`src/rtl/reg_monitor.sv`:
```
// reg_monitor
// Debug front panel between the CPU register observation bus and its admin
// write port. Scans one selected 32-bit register slot (or the staged word, or
// the last committed word) onto an 8-digit multiplexed seven-segment display,
// debounces three push-buttons, and stages a 32-bit value from slide switches
// that is committed to the CPU when admin access is granted.
//
// Ports:
//   clk            single rising-edge clock
//   rst            synchronous active-high reset
//   oreg           NUM_REGS packed 32-bit register slots, slot k at [32k+31:32k]
//   reg_admin_ena  CPU grants admin writes when 1 (sampled on the write pulse)
//   btn_next       raw button: select next slot / leave STAGE or ACK view
//   btn_load       raw button: shift sw_data into the stage register
//   btn_write      raw button: commit the stage register to the CPU
//   sw_data        16-bit switch data
//   sw_addr        target register index for a commit
//   reg_i          committed register index
//   reg_input      committed data word
//   an             digit enables, active-low, one-hot
//   seg            segments {dp,g,f,e,d,c,b,a}, active-low
//   led_err        last write attempt was refused
module reg_monitor #(
    parameter int NUM_REGS        = 5,
    parameter int DEBOUNCE_CYCLES = 1000000,
    parameter int SCAN_CYCLES     = 100000,
    parameter int ACK_CYCLES      = 50000000
) (
    input  logic                     clk,
    input  logic                     rst,
    input  logic [NUM_REGS*32-1:0]   oreg,
    input  logic                     reg_admin_ena,
    input  logic                     btn_next,
    input  logic                     btn_load,
    input  logic                     btn_write,
    input  logic [15:0]              sw_data,
    input  logic [4:0]               sw_addr,
    output logic [4:0]               reg_i,
    output logic [31:0]              reg_input,
    output logic [7:0]               an,
    output logic [7:0]               seg,
    output logic                     led_err
);

    localparam int SEL_W  = (NUM_REGS > 1) ? $clog2(NUM_REGS) : 1;
    localparam int DB_W   = $clog2(DEBOUNCE_CYCLES + 1);
    localparam int SCAN_W = $clog2(SCAN_CYCLES + 1);
    localparam int ACK_W  = $clog2(ACK_CYCLES + 1);

    typedef enum logic [1:0] {
        MODE_REG   = 2'd0,
        MODE_STAGE = 2'd1,
        MODE_ACK   = 2'd2
    } mode_t;

    // Active-high {g,f,e,d,c,b,a} pattern for one hex digit; inverted at the pins.
    function automatic logic [6:0] hex_glyph(input logic [3:0] v);
        case (v)
            4'h0: return 7'h3F;
            4'h1: return 7'h06;
            4'h2: return 7'h5B;
            4'h3: return 7'h4F;
            4'h4: return 7'h66;
            4'h5: return 7'h6D;
            4'h6: return 7'h7D;
            4'h7: return 7'h07;
            4'h8: return 7'h7F;
            4'h9: return 7'h6F;
            4'hA: return 7'h77;
            4'hB: return 7'h7C;
            4'hC: return 7'h39;
            4'hD: return 7'h5E;
            4'hE: return 7'h79;
            default: return 7'h71;
        endcase
    endfunction

    // Button bit order: 0 = next, 1 = load, 2 = write.
    logic [2:0]      btn_raw;
    logic [2:0]      sync_a;
    logic [2:0]      sync_b;
    logic [2:0]      level;
    logic [2:0]      level_q;
    logic [2:0]      pulse;
    logic [DB_W-1:0] db_cnt [3];

    logic p_next;
    logic p_load;
    logic p_write;

    assign btn_raw = {btn_write, btn_load, btn_next};
    assign p_next  = pulse[0];
    assign p_load  = pulse[1];
    assign p_write = pulse[2];

    // Two-flop synchronizer followed by an integrating debouncer per button.
    // The counter only runs while the synchronized input disagrees with the
    // debounced level, so any bounce back to the old level restarts it. The
    // rising edge of the debounced level is turned into a one-cycle pulse one
    // cycle later, so a held button can never pulse twice.
    always_ff @(posedge clk) begin
        if (rst) begin
            sync_a  <= '0;
            sync_b  <= '0;
            level   <= '0;
            level_q <= '0;
            pulse   <= '0;
            for (int i = 0; i < 3; i++) begin
                db_cnt[i] <= '0;
            end
        end else begin
            sync_a  <= btn_raw;
            sync_b  <= sync_a;
            level_q <= level;
            pulse   <= level & ~level_q;
            for (int i = 0; i < 3; i++) begin
                if (sync_b[i] == level[i]) begin
                    db_cnt[i] <= '0;
                end else if (db_cnt[i] == DB_W'(DEBOUNCE_CYCLES - 1)) begin
                    db_cnt[i] <= '0;
                    level[i]  <= ~level[i];
                end else begin
                    db_cnt[i] <= db_cnt[i] + 1'b1;
                end
            end
        end
    end

    mode_t            state, state_n;
    logic [SEL_W-1:0] sel, sel_n;
    logic [31:0]      stage, stage_n;
    logic [4:0]       reg_i_n;
    logic [31:0]      reg_input_n;
    logic             led_err_n;
    logic [ACK_W-1:0] ack_cnt, ack_cnt_n;

    // Mode and data registers.
    always_ff @(posedge clk) begin
        if (rst) begin
            state     <= MODE_REG;
            sel       <= '0;
            stage     <= '0;
            reg_i     <= '0;
            reg_input <= '0;
            led_err   <= 1'b0;
            ack_cnt   <= '0;
        end else begin
            state     <= state_n;
            sel       <= sel_n;
            stage     <= stage_n;
            reg_i     <= reg_i_n;
            reg_input <= reg_input_n;
            led_err   <= led_err_n;
            ack_cnt   <= ack_cnt_n;
        end
    end

    // Next-state logic. Every pulse applies its own data update, while the
    // mode transition follows write > load > next. A commit captures the
    // stage register as it was before any same-cycle load shifts it. A
    // refused write only raises led_err and leaves the mode alone.
    always_comb begin
        state_n     = state;
        sel_n       = sel;
        stage_n     = stage;
        reg_i_n     = reg_i;
        reg_input_n = reg_input;
        led_err_n   = led_err;
        ack_cnt_n   = ack_cnt;

        if (p_next) begin
            sel_n = (sel == SEL_W'(NUM_REGS - 1)) ? '0 : sel + 1'b1;
        end
        if (p_load) begin
            stage_n = {stage[15:0], sw_data};
        end

        if (state == MODE_ACK) begin
            if (ack_cnt >= ACK_W'(ACK_CYCLES - 1)) begin
                state_n = MODE_REG;
            end else begin
                ack_cnt_n = ack_cnt + 1'b1;
            end
        end

        if (p_write) begin
            if (reg_admin_ena) begin
                reg_i_n     = sw_addr;
                reg_input_n = stage;
                led_err_n   = 1'b0;
                state_n     = MODE_ACK;
                ack_cnt_n   = '0;
            end else begin
                led_err_n = 1'b1;
                state_n   = state;
            end
        end else if (p_load) begin
            state_n = (state == MODE_ACK) ? MODE_ACK : MODE_STAGE;
        end else if (p_next) begin
            state_n = MODE_REG;
        end
    end

    logic [31:0]       slots [NUM_REGS];
    logic [31:0]       shown;
    logic [2:0]        digit;
    logic [SCAN_W-1:0] scan_cnt;

    // Unpack the snapshot bus and pick the word the current mode displays.
    always_comb begin
        for (int k = 0; k < NUM_REGS; k++) begin
            slots[k] = oreg[32*k +: 32];
        end
        shown = slots[sel];
        case (state)
            MODE_STAGE: shown = stage;
            MODE_ACK:   shown = reg_input;
            default:    shown = slots[sel];
        endcase
    end

    // Digit scan: each digit stays lit for SCAN_CYCLES, then wraps 7 -> 0.
    always_ff @(posedge clk) begin
        if (rst) begin
            scan_cnt <= '0;
            digit    <= '0;
        end else if (scan_cnt == SCAN_W'(SCAN_CYCLES - 1)) begin
            scan_cnt <= '0;
            digit    <= digit + 1'b1;
        end else begin
            scan_cnt <= scan_cnt + 1'b1;
        end
    end

    // Registered pin drivers; the decimal point marks the acknowledge view.
    always_ff @(posedge clk) begin
        if (rst) begin
            an  <= 8'b1111_1110;
            seg <= {1'b1, ~hex_glyph(oreg[3:0])};
        end else begin
            an  <= ~(8'b1 << digit);
            seg <= {state != MODE_ACK, ~hex_glyph(shown[4*digit +: 4])};
        end
    end

endmodule

```
`config.mk`:
```
export PLATFORM = asap7
export DESIGN_NAME = reg_monitor
export DESIGN_NICKNAME = d
export VERILOG_FILES = /design/src/rtl/reg_monitor.sv
export SDC_FILE = /design/constraint.sdc
export NUM_CORES = 1
export LEC_CHECK = 0
export BUFFER_PORTS_ARGS = -buffer_cell BUFx2_ASAP7_75t_R
export CORE_ASPECT_RATIO = 2
export CORE_MARGIN = 1.5
export CORE_UTILIZATION = 49
export CORNER = BC
export DETAILED_ROUTE_END_ITERATION = 8
export PLACE_DENSITY = 0.76
export REMOVE_ABC_BUFFERS = 1
export SYNTH_ARGS = -nofsm -noshare
export SYNTH_HDL_FRONTEND = slang
export SYNTH_SLANG_ARGS = --single-unit
```
`constraint.sdc`:
```
# times in ps, capacitances in fF
create_clock -name clk -period 290 [get_ports clk]
set_input_delay 72.5 -clock clk [delete_from_list [all_inputs] [get_ports clk]]
set_output_delay 72.5 -clock clk [all_outputs]
set_load 2 [all_outputs]
```
==> flow_summary_export.csv <==
group,metric,value,unit
status,status,"finished, violations left",
status,violations,"negative setup slack",
worst_setup_path,cp.arrival,358,ps
logic_synthesis,yosysTopAreaCellShare,0.369,
timing,finClkSkew,6.39,ps
timing,min_period,301,ps
pwr,intPower,1.65,mW
timing,finalCritPeriodShare,1.04,
layout,nNetsFinal,1836,
route,vias,13214,
global_route,grt-ovfl-total,0,
timing,layout_setup_ws,-11.1,ps
timing,setup_violations,7,
pwr,seq_power_share,0.518,
clock_network,tritoncts,"built",
worst_setup_path,cp-start-kind,"flip-flop",
clock_network,cts_root_buf,"BUFx8",
clock_network,clock_latency,63,ps
flow_run,cap_violations,0,
die,initial_core_util,0.496,
layout,multiInputGateArea,92.0,um^2
pwr,clkPwrFrac,0.391,
layout,finalNonFillerCells,1847,
layout,final_cell_mix,"241 x BUFx2, 211 x DFFHQNx1, 169 x INVx1, 150 x NAND2x1, 133 x OA211x2",
layout,fillCellCount,1829,
worst_setup_path,timing.rr.start,"sel[1]",
clock_network,clk_pin_slew,19,ps
pwr,p_leak,142,nW
pwr,combPwrFrac,0.091,
placed_design,dpl.hpwl,3260,um
clock_network,h-tree-depth,1,
layout,seq_area,61.8,um^2
die,die_area,468,um^2
global_route,grt_pass1_wl,6370,um
worst_hold_path,hold_path.class,"in2reg",
global_route,track_usage,0.102,
logic_synthesis,synth-seq-cells,212,
layout,drive_gt1_frac,0.436,
die,die_height,29.1,um
route,antenna_left,0,
global_route,first_global_vias,12513,
route,avgRoutedWirePerCell,2.22,um
worst_setup_path,worst-setup-path-type,"reg2reg",
clock_network,cts_made_buffers,12,
placed_design,place.gp.congestion,0.579,
pwr,power.density,10700,nW/um^2
worst_setup_path,startpoint,"sel[1]",
worst_setup_path,cp_max_fo,44,
layout,final_common_cell,"BUFx2",
pwr,switching_share,0.232,
layout,utilization,0.593,
layout,finalInstanceArea,200,um^2
timing,finalSetupTns,-50.2,ps
timing,grt_setup_unrepaired,"yes",
timing,hold_violations,0,
logic_synthesis,ys_warn_count,1,
route,drt_iter0_drc,301,
die,core,337,um^2
timing,relSlewSlack,0.675,
placed_design,dp.cells,1821,
pwr,irDropWorstVdd,5.67,mV
logic_synthesis,yosys-top-cells-area,"DFFHQNx1 37%, OA211x2 9.3%, NAND2x1 7.8%",
clock_network,cts.sinks,212,
route,firstDrtPassIters,4,
worst_setup_path,endpoint_kind,"flip-flop",
placed_design,dpl-instance-area,194,um^2
timing,finalMaxSlewViolations,0,
layout,synthToLayoutAreaGrowth,19.5,%
pwr,p_switching,0.497,mW
worst_setup_path,worst-r2r-cell-count,11,
die,placementRows,96,
clock_network,cts.path.max_buffers,3,
placed_design,post-place-ws,-8.56,ps
worst_setup_path,r2r-end,"seg[0]",
layout,n_antenna_cell,0,
logic_synthesis,synth_area,167,um^2
logic_synthesis,yosys.area.top_type,"DFFHQNx1",
logic_synthesis,yosysSeqAreaShare,0.369,
logic_synthesis,ys_types,42,
timing,clock.fmax,3.32,GHz
logic_synthesis,post_synth_inst_count,1367,
timing,tightest_slew,104,ps
route,viasPerCell,7.15,
die,io_pins,241,
worst_setup_path,crit_path_end,"seg[0]",
route,routed_wl,4100,um
worst_setup_path,critPathRequiredTime,347,ps
die,die_x,16.1,um
logic_synthesis,ys_async_sr_fraction,0,
placed_design,io_buffer_count,240,
pwr,p_total,2.14,mW
timing,hold_slack,22.4,ps
logic_synthesis,avgSynthCellArea,0.122,um^2
logic_synthesis,synthFlopType,"DFFHQNx1",
worst_setup_path,ff2ff_setup_slack,-11,ps
global_route,grt_max_degree,45,
route,drcViolationCount,0,
-- critical path, stage by stage, from the launching register on --
cell and delay [ps]:
DFFHQNx2 49, BUFx6f 21, NAND2x1 22, OA211x2 22
OR3x1 12, AND5x1 29, OR4x1 17, AO31x2 29
BUFx3 19, XNOR2x2 26, NAND2x1 8, AO21x2 15
-- Yosys cell counts (17+ instances only) --
| cell | instances |
|---|---|
| DFFHQNx1 | 212 |
| INVx1 | 170 |
| NAND2x1 | 150 |
| OA211x2 | 133 |
| OR3x1 | 99 |
| AND3x1 | 92 |
| AND2x2 | 82 |
| BUFx2 | 79 |
| AO21x1 | 75 |
| OR2x2 | 45 |
| OR4x1 | 25 |
| AND4x1 | 23 |
| XOR2x2 | 23 |
| NOR2x1 | 20 |
| OAI21x1 | 19 |
| OA22x2 | 17 |
-- worst min path at each step --
stage / end / start / cells after the start / slack (ps)
6_report: sync_a[2] / btn_write / 2 / 22
5_1_grt: sync_a[2] / btn_write / 2 / 20
4_1_cts: sync_a[2] / btn_write / 2 / 20
3_5_place_dp: sync_b[1] / sync_a[1] / 1 / 33
2_1_floorplan: sync_b[0] / sync_a[0] / 1 / 32
3_3_place_gp: sync_b[2] / sync_a[2] / 1 / 33
-- power by group through the flow --
stage | sequential (mW) | combinational (mW) | clock (mW)
6_report | 1.11 | 0.194 | 0.838
5_1_grt | 1.11 | 0.202 | 0.872
4_1_cts | 1.11 | 0.194 | 0.847
3_3_place_gp | 1.15 | 0.191 | 0
3_5_place_dp | 1.15 | 0.191 | 0
2_1_floorplan | 1.15 | 0.0957 | 0
-- layer usage --
metal	vias up	share of wire	global-route usage	wire length, um
M6	0	0	0	0
M4	120	0.096	0.0250	394
M7	-	0	0	0
M3	738	0.53	0.230	2160
M2	7084	0.34	0.207	1380
M5	0	0.042	0.0300	171
M1	5272	-	-	-
-- what timing repair did --
item / CTS / global route
setup buffers: 3 / 3
pin swaps: 6 / 3
hold buffers: 0 / 0
hold endpoints to repair: 0 / 0
gates cloned: 0 / 0
endpoints found under the setup margin: 7 / 8
resized for setup: 5 / 4
-- area by class of cell --
type,count,share of cell area
well taps,192,0.0280
repair buffers,350,0.141
inverters,171,0.0376
clock inverters,5,0.00306
multi-input cells,902,0.460
clock buffers,15,0.0212
flip-flops and latches,212,0.309
-- state kept, by name (all words and copies together) (netlist names) --
| signal | count |
|---|---|
| ack_cnt | 26 |
| an | 8 |
| db_cnt | 60 |
| digit | 3 |
| led_err | 1 |
| level | 3 |
| level_q | 3 |
| pulse | 3 |
| reg_i | 5 |
| reg_input | 32 |
| scan_cnt | 17 |
| seg | 8 |
| sel | 3 |
| stage | 32 |
| state | 2 |
| sync_a | 3 |
| sync_b | 3 |
-- kinds of logic after synthesis --
family,count (synthesis),share of synthesized area
AO/OA/AOI/OAI,297,0.205
XOR/XNOR,39,0.0374
adder cells (fa/ha/maj),2,0.00157
buffers and inverters,253,0.0813
flip-flops,212,0.369
AND/OR/NAND/NOR,564,0.306
Power figures use the tool's default switching activity.
